==> src/rtl/regfile_write_arbiter_if.sv <==
// Write-request bus between the writeback sources and the register-bank
// write arbiter. Requester i uses the slice i of each packed vector.
interface regfile_write_arbiter_if #(
  parameter int NUM_REQ = 4,
  parameter int DATA_W  = 32,
  parameter int ADDR_W  = 4
);
  logic [NUM_REQ-1:0]        req_valid;
  logic [NUM_REQ*ADDR_W-1:0] req_addr;
  logic [NUM_REQ*DATA_W-1:0] req_data;
  logic [NUM_REQ-1:0]        req_ready;

  // Writeback sources drive requests and observe the grant.
  modport master (
    output req_valid,
    output req_addr,
    output req_data,
    input  req_ready
  );

  // The arbiter consumes requests and returns the one-hot grant.
  modport slave (
    input  req_valid,
    input  req_addr,
    input  req_data,
    output req_ready
  );
endinterface

==> src/rtl/regfile_write_arbiter.sv <==
// Round-robin arbiter for the single register-bank write port, plus the
// busy-bit scoreboard that issue logic uses to detect RAW hazards.
// Writes are presented to the bank one cycle after their handshake.
// r0 is hardwired to zero: writes to it are consumed but never enabled,
// and it can never be marked busy.
module regfile_write_arbiter #(
  parameter int NUM_REQ = 4,
  parameter int DATA_W  = 32,
  parameter int ADDR_W  = 4
) (
  input  logic                   clock,
  input  logic                   reset_n,
  regfile_write_arbiter_if.slave bus,
  input  logic                   rsv_valid,
  input  logic [ADDR_W-1:0]      rsv_addr,
  output logic                   rsv_ready,
  input  logic [ADDR_W-1:0]      chk_addr1,
  input  logic [ADDR_W-1:0]      chk_addr2,
  output logic                   chk_busy1,
  output logic                   chk_busy2,
  output logic [2**ADDR_W-1:0]   busy_mask,
  output logic                   RegWrite,
  output logic [ADDR_W-1:0]      WriteRegister,
  output logic [DATA_W-1:0]      WriteData
);

  localparam int PTR_W = (NUM_REQ > 1) ? $clog2(NUM_REQ) : 1;

  logic [PTR_W-1:0]       rr_ptr;
  logic [PTR_W-1:0]       rr_ptr_nxt;
  logic [PTR_W-1:0]       win_idx;
  logic                   win_found;
  logic [ADDR_W-1:0]      win_addr;
  logic [DATA_W-1:0]      win_data;
  logic                   xfer;
  logic                   rsv_fire;
  logic [2**ADDR_W-1:0]   busy_nxt;

  // Requester index base+offset, wrapped into 0..NUM_REQ-1.
  function automatic logic [PTR_W-1:0] wrap_idx(input logic [PTR_W-1:0] base,
                                                input int offset);
    int sum;
    sum = int'(base) + offset;
    if (sum >= NUM_REQ) sum = sum - NUM_REQ;
    return PTR_W'(sum);
  endfunction

  // Priority search starting at rr_ptr; only req_valid feeds the grant.
  always_comb begin
    win_found = 1'b0;
    win_idx   = '0;
    for (int k = 0; k < NUM_REQ; k++) begin
      if (!win_found && bus.req_valid[wrap_idx(rr_ptr, k)]) begin
        win_found = 1'b1;
        win_idx   = wrap_idx(rr_ptr, k);
      end
    end
  end

  // One-hot grant back to the requesters, zero when nobody asks.
  always_comb begin
    bus.req_ready = '0;
    if (win_found) bus.req_ready[win_idx] = 1'b1;
  end

  // Winner's payload and the pointer that follows it.
  always_comb begin
    win_addr   = bus.req_addr[int'(win_idx)*ADDR_W +: ADDR_W];
    win_data   = bus.req_data[int'(win_idx)*DATA_W +: DATA_W];
    rr_ptr_nxt = (int'(win_idx) == NUM_REQ - 1) ? '0 : win_idx + 1'b1;
  end

  // A granted requester is by construction valid, so a winner means a transfer.
  assign xfer = win_found;

  // Round-robin pointer advances past the winner on every transfer.
  always_ff @(posedge clock or negedge reset_n) begin
    if (!reset_n) begin
      rr_ptr <= '0;
    end else if (xfer) begin
      rr_ptr <= rr_ptr_nxt;
    end
  end

  // Registered bank write; address and data hold when there is no transfer.
  always_ff @(posedge clock or negedge reset_n) begin
    if (!reset_n) begin
      RegWrite      <= 1'b0;
      WriteRegister <= '0;
      WriteData     <= '0;
    end else begin
      RegWrite <= xfer && (win_addr != '0);
      if (xfer) begin
        WriteRegister <= win_addr;
        WriteData     <= win_data;
      end
    end
  end

  // A reservation is refused while the target is still pending; r0 never is.
  assign rsv_ready = ~busy_mask[rsv_addr];
  assign rsv_fire  = rsv_valid && rsv_ready && (rsv_addr != '0);

  // Scoreboard update: clear on writeback, then set on reservation so that
  // a same-edge reservation of the register being written survives.
  always_comb begin
    busy_nxt = busy_mask;
    if (xfer)     busy_nxt[win_addr] = 1'b0;
    if (rsv_fire) busy_nxt[rsv_addr] = 1'b1;
    busy_nxt[0] = 1'b0;
  end

  // Scoreboard register.
  always_ff @(posedge clock or negedge reset_n) begin
    if (!reset_n) begin
      busy_mask <= '0;
    end else begin
      busy_mask <= busy_nxt;
    end
  end

  // Hazard lookups see registered state only.
  assign chk_busy1 = busy_mask[chk_addr1];
  assign chk_busy2 = busy_mask[chk_addr2];

endmodule

==> src/flat_wrapper.sv <==
// flat-port wrapper written by rule: the top's interface ports become plain ports
module regfile_write_arbiter_flat 
#(
  parameter int NUM_REQ = 4,
  parameter int DATA_W  = 32,
  parameter int ADDR_W  = 4
)
  (clock, reset_n, rsv_valid, rsv_addr, rsv_ready, chk_addr1, chk_addr2, chk_busy1, chk_busy2, busy_mask, RegWrite, WriteRegister, WriteData, bus_req_valid, bus_req_addr, bus_req_data, bus_req_ready);
  regfile_write_arbiter_if #(.NUM_REQ(NUM_REQ), .DATA_W(DATA_W), .ADDR_W(ADDR_W)) bus_i ();
  input  logic clock;
  input  logic reset_n;
  input  logic rsv_valid;
  input  logic [ADDR_W-1:0] rsv_addr;
  output logic rsv_ready;
  input  logic [ADDR_W-1:0] chk_addr1;
  input  logic [ADDR_W-1:0] chk_addr2;
  output logic chk_busy1;
  output logic chk_busy2;
  output logic [2**ADDR_W-1:0] busy_mask;
  output logic RegWrite;
  output logic [ADDR_W-1:0] WriteRegister;
  output logic [DATA_W-1:0] WriteData;
  input wire logic [$bits(bus_i.req_valid)-1:0] bus_req_valid;
  input wire logic [$bits(bus_i.req_addr)-1:0] bus_req_addr;
  input wire logic [$bits(bus_i.req_data)-1:0] bus_req_data;
  output wire logic [$bits(bus_i.req_ready)-1:0] bus_req_ready;
  assign bus_i.req_valid = bus_req_valid;
  assign bus_i.req_addr = bus_req_addr;
  assign bus_i.req_data = bus_req_data;
  assign bus_req_ready = bus_i.req_ready;
  regfile_write_arbiter #(.NUM_REQ(NUM_REQ), .DATA_W(DATA_W), .ADDR_W(ADDR_W)) u_core (.clock(clock), .reset_n(reset_n), .bus(bus_i), .rsv_valid(rsv_valid), .rsv_addr(rsv_addr), .rsv_ready(rsv_ready), .chk_addr1(chk_addr1), .chk_addr2(chk_addr2), .chk_busy1(chk_busy1), .chk_busy2(chk_busy2), .busy_mask(busy_mask), .RegWrite(RegWrite), .WriteRegister(WriteRegister), .WriteData(WriteData));
endmodule
==> config.mk <==
export PLATFORM = ihp-sg13g2
export DESIGN_NAME = regfile_write_arbiter_flat
export DESIGN_NICKNAME = d
export VERILOG_FILES = /design/src/rtl/regfile_write_arbiter_if.sv /design/src/rtl/regfile_write_arbiter.sv /design/src/flat_wrapper.sv
export SDC_FILE = /design/constraint.sdc
export NUM_CORES = 1
export LEC_CHECK = 0
export CAP_MARGIN = 40
export CORE_UTILIZATION = 50
export CTS_CLUSTER_SIZE = 7
export DETAILED_ROUTE_END_ITERATION = 16
export DONT_BUFFER_PORTS = 1
export PLACE_DENSITY = 0.69
export RECOVER_POWER = 25
export SYNTH_ARGS = -nofsm -noshare
export SYNTH_HDL_FRONTEND = slang
export SYNTH_SLANG_ARGS = --single-unit
==> constraint.sdc <==
create_clock -name clock -period 1.66 [get_ports clock]
set_clock_uncertainty 0.05 [all_clocks]
set_input_delay 0.415 -clock clock [delete_from_list [all_inputs] [get_ports clock]]
set_output_delay 0.415 -clock clock [all_outputs]
set_load 0.02 [all_outputs]
Yosys cells after proc, flatten, opt, wreduce, memory -nomap -nowiden
Index checks and enable logic that the tools add are counted.
- shift operators: 2
- $add $sub $neg: 8
- reduce and logical (&&, ||, !) cells: 14
- $lt $le $gt $ge: 16
- multiplexer cells: 36
- equality and inequality tests: 1
- bitwise gates (word level): 4
- operators by type and width (cell ; count):
    $shiftx A128 B8 Y32 ; 1
    $mux W16 ; 2
    $lt A4 B5 Y1 const B ; 4
    $mux W2 ; 9
    $and A16 B16 Y16 ; 1
    $not A16 Y16 ; 1
    $or A16 B16 Y16 ; 1
    $shiftx A16 B5 Y4 ; 1
    $lt A2 B3 Y1 const B ; 5
    $mux W1 ; 14
    $bmux W1 S4 ; 3
    $ge A3 B3 Y1 const B ; 3
    $logic_and A1 B1 Y1 ; 9
    $bmux W1 S2 ; 4
    $demux W1 S4 ; 2
    $ge A4 B1 Y1 const B ; 2
    $reduce_bool A4 Y1 ; 2
    $sub A2 B1 Y2 const B ; 4
    $add A2 B2 Y3 const B ; 2
    $mux W4 ; 1
    $add A2 B1 Y3 const B ; 1
    $ge A2 B3 Y1 const B ; 1
    $logic_not A1 Y1 ; 3
    $add A2 B1 Y2 const B ; 1
    4 further kinds ; 4
- register bits after elaboration: 54
- output and inout bits: 60
- word-level logic and storage cells: 86

Longest topological paths before layout
Gate-level depths: netlist of the first run.
- depth in word-level cells: 24
- depth in mapped cells: 9
- mapped depth without buffers: 7

Least setup slack after synthesis of the first run
OpenSTA, ideal clock, no wires.
- path kind: input to output
- start point: in bus_req_valid[1]
- end point: out bus_req_ready[3]
- setup slack: -0.088 ns
- buffers on the path: 2
- arrival: 1.283 ns
- stages: 6
- cells stage by stage: nor2_1 > a221oi_1 > nor2_1 > buf_2 > buf_1 > and2_1
- cells in the longest elaborated chain, start to end: 17
- elaborated cells on any way between the ends: 28
- RTL lines (what ; RTL line ; text):
    start: declaration ; flat_wrapper.sv:23 ; input wire logic [$bits(bus_i.req_valid)-1:0] bus_req_valid;
    $bmux W1 S2 ; regfile_write_arbiter.sv:53 ; if (!win_found && bus.req_valid[wrap_idx(rr_ptr, k)]) begin
    $mux W1 (not written as such) ; regfile_write_arbiter.sv:53 ;
    $mux W1 ; regfile_write_arbiter.sv:53 ;
    $logic_not A1 Y1 ; regfile_write_arbiter.sv:53 ;
    $logic_and A1 B1 Y1 ; regfile_write_arbiter.sv:53 ;
    $mux W1 ; regfile_write_arbiter.sv:53 ;
    $logic_not A1 Y1 ; regfile_write_arbiter.sv:53 ;
    $logic_and A1 B1 Y1 ; regfile_write_arbiter.sv:53 ;
    $mux W1 ; regfile_write_arbiter.sv:53 ;
    $logic_not A1 Y1 ; regfile_write_arbiter.sv:53 ;
    $logic_and A1 B1 Y1 ; regfile_write_arbiter.sv:53 ;
    $mux W2 ; regfile_write_arbiter.sv:53 ;
    $lt A2 B3 Y1 (not written as such) or $ge A2 B1 Y1 (tied branches) ; regfile_write_arbiter.sv:63 ; if (win_found) bus.req_ready[win_idx] = 1'b1;
    $logic_and A1 B1 Y1 (not written as such) ; regfile_write_arbiter.sv:63 ;
    $mux W1 (not written as such) ; regfile_write_arbiter.sv:63 ;
    $demux W1 S2 ; regfile_write_arbiter.sv:63 ;
    $mux W4 * ; regfile_write_arbiter.sv:63 ;
    end: declaration ; flat_wrapper.sv:26 ; output wire logic [$bits(bus_i.req_ready)-1:0] bus_req_ready;
Mark *: on every way between the ends. The rest lies on a longest branch, timed or not. The select of a mux whose other input is x is not followed.

Worst setup path in the final report of the first run
- start point: reg u_core.rr_ptr[1]
- end point: out bus_req_ready[0]
- cells in the longest elaborated chain, start to end: 19
- elaborated cells on any way between the ends: 43
- RTL lines (what ; RTL line ; text):
    start: declaration ; regfile_write_arbiter.sv:29 ; logic [PTR_W-1:0] rr_ptr;
    start signal: assignment ; regfile_write_arbiter.sv:81 ; rr_ptr <= rr_ptr_nxt;
    branches (longest 18 deep; another with $add A2 B1 Y3) ; n/a ;
    $mux W4 * ; regfile_write_arbiter.sv:63 ;
Mark *: on every way between the ends. The select of a mux whose other input is x is not followed.

==> results.txt, run 1 <==
----------------------------------------------------
[STA]
  Final cycle utilization of the critical path ... 97.7%
  Slew margin rel. ... 88.1%
  Highest attainable clock frequency ... 0.616 GHz
  Worst slew pin tran ... 0.297 ns
  Setup repair after global routing missed its margin ... true
  Count of final max-slew check failures ... 0
  Count of final hold-check violations ... 0
  WHS ... ~0.23 ns
  Tmin final ... 1.62 ns
  Final setup violation count ... 0
  Max-fanout violation count ... 0

[Placed design]
  Final HPWL DP ... 11.9 mm
  GPL Wtd Cong ... 0.666
  DP Area ... 6570 µm²
  Total instance count after detailed placement ... 287
  Number of buffers added on ports ... 0

[Yosys]
  Cells after Synth ... 270
  Cell Area, Synth ... 6310 µm²
  Syn_nets ... 433
  Commonest cells post-synth ... sg13g2_dfrbpq_1 (54), sg13g2_mux4_1 (48), sg13g2_o21ai_1 (40), sg13g2_mux2_1 (39), sg13g2_buf_1 (15)
  Compound-cell area share of the yosys netlist ... 6.81%
  Post-synthesis cell type with the largest combined area ... sg13g2_dfrbpq_1
  Sequential cell area fraction in the yosys report ... 41.9%
  Mean instance size in the synthesized netlist ... ~23 µm²
  Largest family of logic cells by synthesized area ... multiplexers
  Number of unique standard cell types used by synthesis ... 24
  Mux contribution to synthesized area ... 40.2%
  Primary flip-flop cell chosen by synthesis mapping ... sg13g2_dfrbpq_1
  Share of synthesized cell area in and, or, nand and nor gates ... 6.70%
  Post-synthesis share of cell area spent on xor and xnor gates ... 0%
  Share of Yosys cell area claimed by the top area cell type ... 41.9%
  Synth top area cells ... sg13g2_dfrbpq_1 (42%), sg13g2_mux4_1 (29%), sg13g2_mux2_1 (11%)
  Synthesis warning total ... 1
  Synth Register Bits ... 54
  Most common cell in the synthesized netlist ... sg13g2_dfrbpq_1

[Hold path]
  Path category of the worst min-delay check ... input port to async pin

[Setup path]
  Endpoint kind of the worst setup timing path ... output port
  Setup slack of the most critical reg-to-reg path ... approximately 0.070 ns
  Critical path launch point type ... flip-flop
  Kind of critical path ... flip-flop to output port
  Biggest cell delay along the critical path ... 0.21 ns
  Kind of cell with the highest combined delay on the critical path ... buffers and inverters
  Arrival time at the worst endpoint ... between 1 and 1.5 ns
  Largest fanout on the critical path ... 6
  CP Buf/Inv Count ... 3
  Ordered cell list for the critical path ... mux2_1, o21ai_1, nor2_2, buf_8, buf_16, nor2b_1, buf_2
  Cell with the largest stage delay on the worst path ... sg13g2_dfrbpq_2
  Worst Path Required ... 1.19 ns

[Pwr]
  Fraction of power spent switching nets ... between 20 and 30%
  Worst supply voltage drop on vdd ... 6320 µV
  Clock network power share ... 8.5%
  Leak ... 0.383 µW
  Share of total power in sequential cells ... roughly 56%
  Cell internal power dissipation ... 3960 µW
  Cell Pwr Density ... 805 nW/µm²
  Part of the power in combinational logic ... 35.4%
  Switching power ... about 1600 µW

[Clock network]
  Quantity of hold-fixing buffers added after cts ... 0
  Latest clock arrival within the worst-skew pair ... about 0.24 ns
  TritonCTS clock tree ... built
  Clock-pin slew of the registers on the worst-case setup and hold paths ... about 0.05 ns
  Clk sinks ... 54
  Root cell of the clock tree ... sg13g2_buf_4
  Deepest level of the CTS H-tree ... 3
  Maximum root-to-sink buffer count ... 2
  TritonCTS Buffers ... 9

[Route]
  Post-route Metal2 wirelength ... 7.65 mm
  WL final ... about 14 mm
  DR iter-0 viols ... 100
  Wire length on Metal3 ... 6.27 mm
  Detailed-route DRC error count ... 0
  Amount of wire on Metal4 after detailed routing ... 242 µm
  Routed wirelength normalized by instance count ... ~46 µm
  Vias ... about 2300
  Initial DRT Pass Iterations ... 4
  Post-detailed-route via-to-cell ratio ... about 7.5
  Antenna Nets Post-Route ... 0

[GRT]
  Via count of the first global-routing pass ... 2510
  GR Util All Layers ... 8.65%
  Leftover overflow at the end of global routing ... 0
  Largest net degree at the start of global routing ... 55
  Global-route wire length before repair ... around 20 mm
  Initial antenna violation count ... 0

[Floorplanning]
  Die height ... 147 µm
  Starting density of the core ... 51.5%
  Taps Inserted ... 0
  Number of top-level pins ... 223
  Die outline area ... between 20000 and 25000 µm²
  Number of core rows ... 29
  CORE AREA ... 12300 µm²
  Overall die width ... 147 µm

[Finish]
  Ratio of cells with drive above 1 in the final layout ... ~16%
  Cell Count, Final, Fillers Out ... 311
  Layout Area Growth over Synthesis ... 9.49%
  Number of antenna cells inserted ... 0
  Fillcell total ... 619
  Final Instance Area ... 6910 µm²
  Fraction of the core area covered by cells at the end of the flow ... 56.4%
  Final nets ... 474

[Status]
  Outcome ... finished clean

[Flow run]
  Maximum Capacitance Violations ... 0

----------------------------------------------------
==> layout make-up <==
type	instances	area (µm²)	area share [%]
Inverter	13	70.8	1.02
Multi-Input combinational cell	180	3420	49.5
Tie cell	1	7.26	0.105
Clock buffer	9	131	1.89
Timing Repair Buffer	52	601	8.69
Clock inverter	2	10.9	0.158
Sequential cell	54	2670	38.6
==> cell usage in the layout, fill, tap and decap left out, types with 2 or more instances in the layout <==
cell             synthesis  layout
sg13g2_and3_1            2       2
sg13g2_nand2_1          11      10
sg13g2_buf_4             5      17
sg13g2_buf_8             0       5
sg13g2_nor2b_1           4       4
sg13g2_nand2b_1          6       5
sg13g2_dfrbpq_1         54      42
sg13g2_or3_1             4       4
sg13g2_dfrbpq_2          0      12
sg13g2_nor2_1            7       5
sg13g2_o21ai_1          40      40
sg13g2_a21oi_1           3       2
sg13g2_a221oi_1          2       2
sg13g2_and2_1            5       4
sg13g2_mux4_1           48      48
sg13g2_nor2_2            0       2
sg13g2_inv_1            13      15
sg13g2_or2_2             0       2
sg13g2_buf_16            0       2
sg13g2_nand4_1           2       2
sg13g2_buf_1            15      33
sg13g2_buf_2             2       4
sg13g2_mux2_1           39      39
==> kinds of logic after synthesis <==
logic type	after synthesis
mux	87
flops	54
simple gates	47
compound gates	46
buf+inv	35
other cells	1
==> registers in the layout (all words and copies together), names as in the netlist <==
register              flops
u_core.RegWrite           1
u_core.WriteData         32
u_core.WriteRegister      4
u_core.busy_mask         15
u_core.rr_ptr             2
==> worst paths after layout <==
kind / startpoint / end / depth (start not counted)
min in group clock: u_core.rr_ptr[0] / u_core.rr_ptr[0] / 2
max in group asynchronous: reset_n / u_core.busy_mask[13] / 0
worst max register to register: u_core.rr_ptr[1] / u_core.busy_mask[3] / 9
worst max-delay path: u_core.rr_ptr[1] / bus_req_ready[0] / 7
worst min-delay path: reset_n / u_core.WriteData[19] / 0
worst min register to register: u_core.rr_ptr[0] / u_core.rr_ptr[0] / 2
==> stage by stage <==
stage	total power (µW)	setup TNS (ns)	setup slack, ns
finish	5560	0	0.0377
CTS	5480	0	0.00140
detailed placement	4990	-0.639	-0.0726
floorplan	4510	-0.0124	-0.0124
global route	5850	-0.129	-0.0495
global placement	4970	-0.153	-0.0263
==> power by group through the flow <==
stage	clock network [µW]	logic, µW	registers (µW)
2_1_floorplan	0	1510	3010
3_3_place_gp	0	1820	3140
3_5_place_dp	0	1850	3140
4_1_cts	490	1870	3130
5_1_grt	547	2100	3200
6_report	471	1970	3120
==> routing by layer <==
layer   vias up  GRT usage [%]  part of all wire [%]
Metal5        -              0                0.0071
Metal2     1079           21.9                    54
Metal1     1210              -                     -
Metal4        2              0                   1.7
Metal3       38           13.7                    44
==> repair_timing <==
item                                    4_1_cts  5_1_grt
pin swaps                                     2        9
endpoints found under the setup margin        4       22
setup buffers                                 4       11
resized for setup                             2       22
(Power assumes the default switching activity.)
==> run 2, diff against run 1 <==
--- a/config.mk
+++ b/config.mk
@@ -10,7 +10,7 @@
 export CTS_CLUSTER_SIZE = 7
 export DETAILED_ROUTE_END_ITERATION = 16
 export DONT_BUFFER_PORTS = 1
-export PLACE_DENSITY = 0.69
+export PLACE_DENSITY = 0.67
 export RECOVER_POWER = 25
 export SYNTH_ARGS = -nofsm -noshare
 export SYNTH_HDL_FRONTEND = slang
==> constraint.sdc (replaced) <==
create_clock -name clock -period 1.6 [get_ports clock]
set_clock_uncertainty 0.05 [all_clocks]
set_input_delay 0.4 -clock clock [delete_from_list [all_inputs] [get_ports clock]]
set_output_delay 0.4 -clock clock [all_outputs]
set_load 0.02 [all_outputs]
==> results.txt, run 2 (synthesis results as in run 1) <==
----------------------------------------------------
[Setup path]
  Kind of cell with the highest combined delay on the critical path ... flip-flops
  Arrival time at the worst endpoint ... 1.17 ns
  Worst Path Required ... between 1 and 1.5 ns
  Cell with the largest stage delay on the worst path ... sg13g2_dfrbpq_2
  Endpoint kind of the worst setup timing path ... output port
  Ordered cell list for the critical path ... mux2_1, o21ai_1, buf_1, nor2_2, buf_8, nor2_2
  Critical path launch point type ... flip-flop
  CP Buf/Inv Count ... 2
  Most used cell, CP ... sg13g2_nor2_2
  Kind of critical path ... flip-flop to output port
  Biggest cell delay along the critical path ... 0.22 ns
  Largest fanout on the critical path ... 7

[Pwr]
  Worst supply voltage drop on vdd ... approximately 8400 µV
  Share of total power in sequential cells ... 54.5%
  Switching power ... 1700 µW
  Part of the power in combinational logic ... 37.3%
  Cell internal power dissipation ... 4220 µW
  Cell Pwr Density ... roughly 830 nW/µm²
  Clock network power share ... 8.3%
  Fraction of power spent switching nets ... around 29%
  Leak ... 0.377 µW
  Sum of internal, switching and leakage power ... 5920 µW

[Finish]
  Ratio of cells with drive above 1 in the final layout ... 18.8%
  Sequential cell area ... approximately 2700 µm²
  Number of antenna cells inserted ... 0
  Cell Count, Final, Fillers Out ... 325
  Total area of multi-input combinational cells ... 3440 µm²
  Registers with the most flip-flops ... u_core.WriteData x32, u_core.busy_mask x15, u_core.WriteRegister x4
  Final Instance Area ... 7120 µm²
  Most frequent standard cell in the layout excluding fill and tap cells ... sg13g2_mux4_1
  Layout Area Growth over Synthesis ... 12.7%
  Register ranked first by flip-flop count ... u_core.WriteData
  Flip-flop count of the largest register, all copies and words added ... 32
  Final nets ... 488
  Fillcell total ... 591
  Commonest cells after routing, fill and taps aside ... sg13g2_mux4_1 (48), sg13g2_dfrbpq_1 (42), sg13g2_o21ai_1 (40)

[STA]
  Worst slew pin tran ... 0.263 ns
  Slew margin rel. ... 89.5%
  Final setup violation count ... 4
  Count of final hold-check violations ... 0
  Final cycle utilization of the critical path ... 101%
  Setup repair after global routing missed its margin ... true
  Max-fanout violation count ... 0
  Highest attainable clock frequency ... between 0.6 and 0.7 GHz
  Total negative setup slack ... -0.0532 ns
  Post-layout worst setup margin ... -0.0240 ns
  Tmin final ... 1.62 ns
  Count of final max-slew check failures ... 0

[Route]
  Antenna Nets Post-Route ... 0
  Initial DRT Pass Iterations ... 4
  Post-detailed-route via-to-cell ratio ... 7.40
  DR iter-0 viols ... 145
  Vias ... 2406
  Detailed-route DRC error count ... 0
  WL final ... around 14 mm
  Routed wirelength normalized by instance count ... 43.7 µm

[Clock network]
  Latest clock arrival within the worst-skew pair ... 0.23 ns
  Maximum root-to-sink buffer count ... 2
  Clock-pin slew of the registers on the worst-case setup and hold paths ... around 0.050 ns
  TritonCTS clock tree ... built
  TritonCTS Buffers ... 9
  Deepest level of the CTS H-tree ... 3
  Clk sinks ... 54
  Quantity of hold-fixing buffers added after cts ... 0
  Root cell of the clock tree ... sg13g2_buf_4

[GRT]
  Largest net degree at the start of global routing ... 55
  GR Util All Layers ... 8.60%
  Via count of the first global-routing pass ... ~2500
  Leftover overflow at the end of global routing ... 0
  Initial antenna violation count ... 0
  Global-route wire length before repair ... 20.0 mm

[Floorplanning]
  Number of top-level pins ... around 220
  CORE AREA ... 12300 µm²
  Number of core rows ... 29
  Die outline area ... 21700 µm²
  Taps Inserted ... 0
  Starting density of the core ... 51.5%
  Overall die width ... 147 µm
  Die height ... 147 µm

[Placed design]
  Final HPWL DP ... around 12 mm
  DP Area ... 6700 µm²
  Number of buffers added on ports ... 0
  Total instance count after detailed placement ... 293
  GPL Wtd Cong ... 0.670

[Status]
  Failing checks ... negative setup slack
  Outcome ... finished with violations

[Hold path]
  Path category of the worst min-delay check ... input port to async pin

[Flow run]
  Maximum Capacitance Violations ... 0

----------------------------------------------------
==> run 2: changes by cell type in the layout (fill, tap and decap cells not counted), moves of 2 or more <==
cell,previous run,this run
sg13g2_buf_2,4,11
sg13g2_buf_4,17,13
sg13g2_buf_1,33,39
sg13g2_nor2b_1,4,2
sg13g2_nor2b_2,0,2
sg13g2_buf_8,5,9
==> run 2: metrics by stage <==
step           utilization, %  setup WS (ns)  hold WS, ns
6_report                 58.0        -0.0240        0.215
5_1_grt                  58.0         -0.155        0.213
4_1_cts                  56.4        0.00187        0.212
3_5_place_dp             54.6        -0.0812        0.263
3_3_place_gp             54.6        -0.0521        0.258
2_1_floorplan               -        -0.0424        0.241
==> run 2: repair_timing <==
item	in CTS	in global routing
cloned	0	0
resized for setup	20	14
endpoints found under the setup margin	5	23
pin swaps	8	19
setup buffers	4	18
==> run 2: area by class of cell <==
class / instances / area share (%)
multi-input cells: 180 / 48.3
flip-flops and latches: 54 / 37.5
repair buffers: 66 / 11.1
clock buffers: 9 / 1.84
inverters: 13 / 0.994
clock inverters: 2 / 0.153
tie cells: 1 / 0.102
==> run 2: path summary, 6_finish.rpt <==
| kind | startpoint | to | slack [ns] | cells after the start |
|---|---|---|---|---|
| min in group clock | u_core.rr_ptr[0] | u_core.rr_ptr[0] | 0.28 | 2 |
| max in group asynchronous | reset_n | u_core.busy_mask[13] | 1.24 | 0 |
| setup reg to reg | u_core.rr_ptr[1] | u_core.WriteData[6] | -0.01 | 11 |
| hold reg to reg | u_core.rr_ptr[0] | u_core.rr_ptr[0] | 0.28 | 2 |
| setup / recovery | u_core.rr_ptr[1] | bus_req_ready[2] | -0.02 | 6 |
| hold / removal | reset_n | u_core.WriteData[16] | 0.21 | 0 |
==> run 2: power by group through the flow <==
stage               combinational, µW  sequential [µW]  clock (µW)
floorplan                        1570             3120           0
global placement                 2000             3250           0
detailed placement               2040             3240           0
CTS                              2070             3260         501
global route                     2360             3300         547
finish                           2210             3230         489
==> run 2: worst reg2reg max path, stage delays in order (launching register included) <==
cell and delay (ns):
sg13g2_dfrbpq_2 0.22, sg13g2_mux2_1 0.15, sg13g2_o21ai_1 0.08, sg13g2_buf_1 0.10, sg13g2_nor2_2 0.11, sg13g2_buf_8 0.12, sg13g2_buf_2 0.09, sg13g2_buf_16 0.08
sg13g2_buf_16 0.08, sg13g2_buf_8 0.08, sg13g2_mux4_1 0.23, sg13g2_mux2_1 0.11
==> run 2: routing by layer <==
metal | vias to the layer above | routed length (µm) | GRT usage [%]
Metal5 | - | 0 | 0
Metal4 | 0 | 244 | 0
Metal3 | 43 | 6470 | 13.7
Metal2 | 1124 | 7480 | 21.6
Metal1 | 1239 | - | -
==> run 3, diff against run 2 <==
--- a/config.mk
+++ b/config.mk
@@ -10,7 +10,7 @@
 export CTS_CLUSTER_SIZE = 7
 export DETAILED_ROUTE_END_ITERATION = 16
 export DONT_BUFFER_PORTS = 1
-export PLACE_DENSITY = 0.67
+export PLACE_DENSITY = 0.71
 export RECOVER_POWER = 25
 export SYNTH_ARGS = -nofsm -noshare
 export SYNTH_HDL_FRONTEND = slang
==> results.txt, run 3 (synthesis results as in run 1) <==
----------------------------------------------------
[Route]
  Post-detailed-route via-to-cell ratio ... between 7 and 8
  Vias ... 2444
  Routed wirelength normalized by instance count ... 44.5 µm
  WL final ... 14.7 mm
  DR iter-0 viols ... 122
  Detailed-route DRC error count ... 0
  Antenna Nets Post-Route ... 0
  Initial DRT Pass Iterations ... 4

[Finish]
  Registers with the most flip-flops ... u_core.WriteData x32, u_core.busy_mask x15, u_core.WriteRegister x4
  Sequential cell area ... 2650 µm²
  Fillcell total ... 608
  Register ranked first by flip-flop count ... u_core.WriteData
  Total area of multi-input combinational cells ... 3430 µm²
  Fraction of the core area covered by cells at the end of the flow ... 57.7%
  Final Instance Area ... 7080 µm²
  Number of antenna cells inserted ... 0
  Final nets ... 493
  Layout Area Growth over Synthesis ... 12.1%
  Most frequent standard cell in the layout excluding fill and tap cells ... sg13g2_dfrbpq_1
  Flip-flop count of the largest register, all copies and words added ... 32
  Commonest cells after routing, fill and taps aside ... sg13g2_dfrbpq_1 (51), sg13g2_mux4_1 (48), sg13g2_buf_1 (46)
  Ratio of cells with drive above 1 in the final layout ... 14.2%

[STA]
  Count of final hold-check violations ... 0
  Final setup violation count ... 2
  Post-layout worst setup margin ... -0.0273 ns
  Worst slew pin tran ... 0.294 ns
  Tmin final ... 1.63 ns
  Max-fanout violation count ... 0
  Total negative setup slack ... -0.0447 ns
  Setup repair after global routing missed its margin ... true
  Final cycle utilization of the critical path ... 102%
  WHS ... 0.217 ns
  Highest attainable clock frequency ... 0.615 GHz
  Slew margin rel. ... 88.3%
  Count of final max-slew check failures ... 0

[Pwr]
  Clock network power share ... under 10%
  Cell internal power dissipation ... 4200 µW
  Leak ... 0.375 µW
  Cell Pwr Density ... 838 nW/µm²
  Switching power ... 1730 µW
  Part of the power in combinational logic ... 39.6%
  Fraction of power spent switching nets ... 29.1%
  Share of total power in sequential cells ... 52.3%
  Worst supply voltage drop on vdd ... 7310 µV

[Floorplanning]
  Starting density of the core ... 51.5%
  Number of top-level pins ... 223
  Die outline area ... between 20000 and 25000 µm²
  Taps Inserted ... 0
  Die height ... 147 µm
  Number of core rows ... 29
  Overall die width ... 147 µm
  CORE AREA ... 12300 µm²

[Clock network]
  TritonCTS Buffers ... 9
  Deepest level of the CTS H-tree ... 3
  Clk sinks ... between 50 and 60
  TritonCTS clock tree ... built
  Root cell of the clock tree ... sg13g2_buf_4
  Maximum root-to-sink buffer count ... 2
  Clock-pin slew of the registers on the worst-case setup and hold paths ... roughly 0.050 ns
  Latest clock arrival within the worst-skew pair ... 0.23 ns
  Quantity of hold-fixing buffers added after cts ... 0

[Status]
  Outcome ... finished with violations
  Failing checks ... negative setup slack

[Flow run]
  Maximum Capacitance Violations ... 0

[Setup path]
  Worst Path Required ... 1.15 ns
  Arrival time at the worst endpoint ... about 1.2 ns
  Largest fanout on the critical path ... 4
  Kind of critical path ... flip-flop to output port
  Endpoint kind of the worst setup timing path ... output port
  Reg2Reg Depth ... 11
  Critical path launch point type ... flip-flop

[GRT]
  GR Util All Layers ... 8.96%
  Leftover overflow at the end of global routing ... 0
  Largest net degree at the start of global routing ... 55
  Via count of the first global-routing pass ... roughly 2600
  Global-route wire length before repair ... 20.8 mm
  Initial antenna violation count ... 0

[Placed design]
  Number of buffers added on ports ... 0
  GPL Wtd Cong ... 0.654
  Final HPWL DP ... 12.3 mm
  DP Area ... about 6700 µm²

[Hold path]
  Path category of the worst min-delay check ... input port to async pin

----------------------------------------------------
-- run 3: changes by cell type in the layout (fill, tap and decap cells not counted), sizes merged --
cell,previous run,this run
buf,75,80
-- run 3: power groups by stage --
stage | Clock (µW) | Sequential (µW) | Combinational [µW]
floorplan | 0 | 3120 | 1570
global placement | 0 | 3140 | 2130
detailed placement | 0 | 3140 | 2180
CTS | 499 | 3120 | 2280
global route | 548 | 3170 | 2510
finish | 480 | 3100 | 2350
-- run 3: per-stage QoR --
| step | total power [µW] | std cells | setup slack, ns |
|---|---|---|---|
| 6_report | 5930 | 330 | -0.0273 |
| 5_1_grt | 6230 | 330 | -0.122 |
| 4_1_cts | 5900 | 319 | -0.0439 |
| 3_5_place_dp | 5310 | 297 | -0.206 |
| 3_3_place_gp | 5270 | 297 | -0.143 |
| 2_1_floorplan | 4690 | 270 | -0.0424 |
-- run 3: critical path, cell delays in order, from the launching register on --
cell and delay, ns:
sg13g2_dfrbpq_2 0.21, sg13g2_buf_2 0.09, sg13g2_nor2b_1 0.04, sg13g2_a221oi_1 0.17
sg13g2_buf_1 0.13, sg13g2_or2_1 0.12, sg13g2_and2_1 0.19
-- run 3: layout make-up --
class | instances | share of cell area, %
Multi-Input combinational cell | 180 | 48.5
Sequential cell | 54 | 37.5
Timing Repair Buffer | 71 | 10.9
Clock buffer | 9 | 1.85
Inverter | 13 | 1.00
Clock inverter | 2 | 0.154
Tie cell | 1 | 0.103
-- run 3: final timing paths --
path / start / slack, ns / endpoint
min: reset_n / 0.22 / u_core.busy_mask[8]
max reg2reg: u_core.rr_ptr[1] / 0 / u_core.busy_mask[13]
max: u_core.rr_ptr[1] / -0.03 / bus_req_ready[1]
min reg2reg: u_core.busy_mask[12] / 0.27 / u_core.busy_mask[12]
max in group asynchronous: reset_n / 1.25 / u_core.busy_mask[7]
min in group clock: u_core.busy_mask[12] / 0.27 / u_core.busy_mask[12]
-- run 3: layer usage --
metal   global-route usage [%]  routed length [µm]
Metal2                    22.1                7240
Metal3                    14.6                6920
Metal4                       0                 506
Metal5                       0                   0
-- run 3: what timing repair did --
action	4_1_cts	5_1_grt
setup buffers	11	14
resized for setup	10	15
pin swaps	2	15
cloned	0	0
setup endpoints to repair	18	34
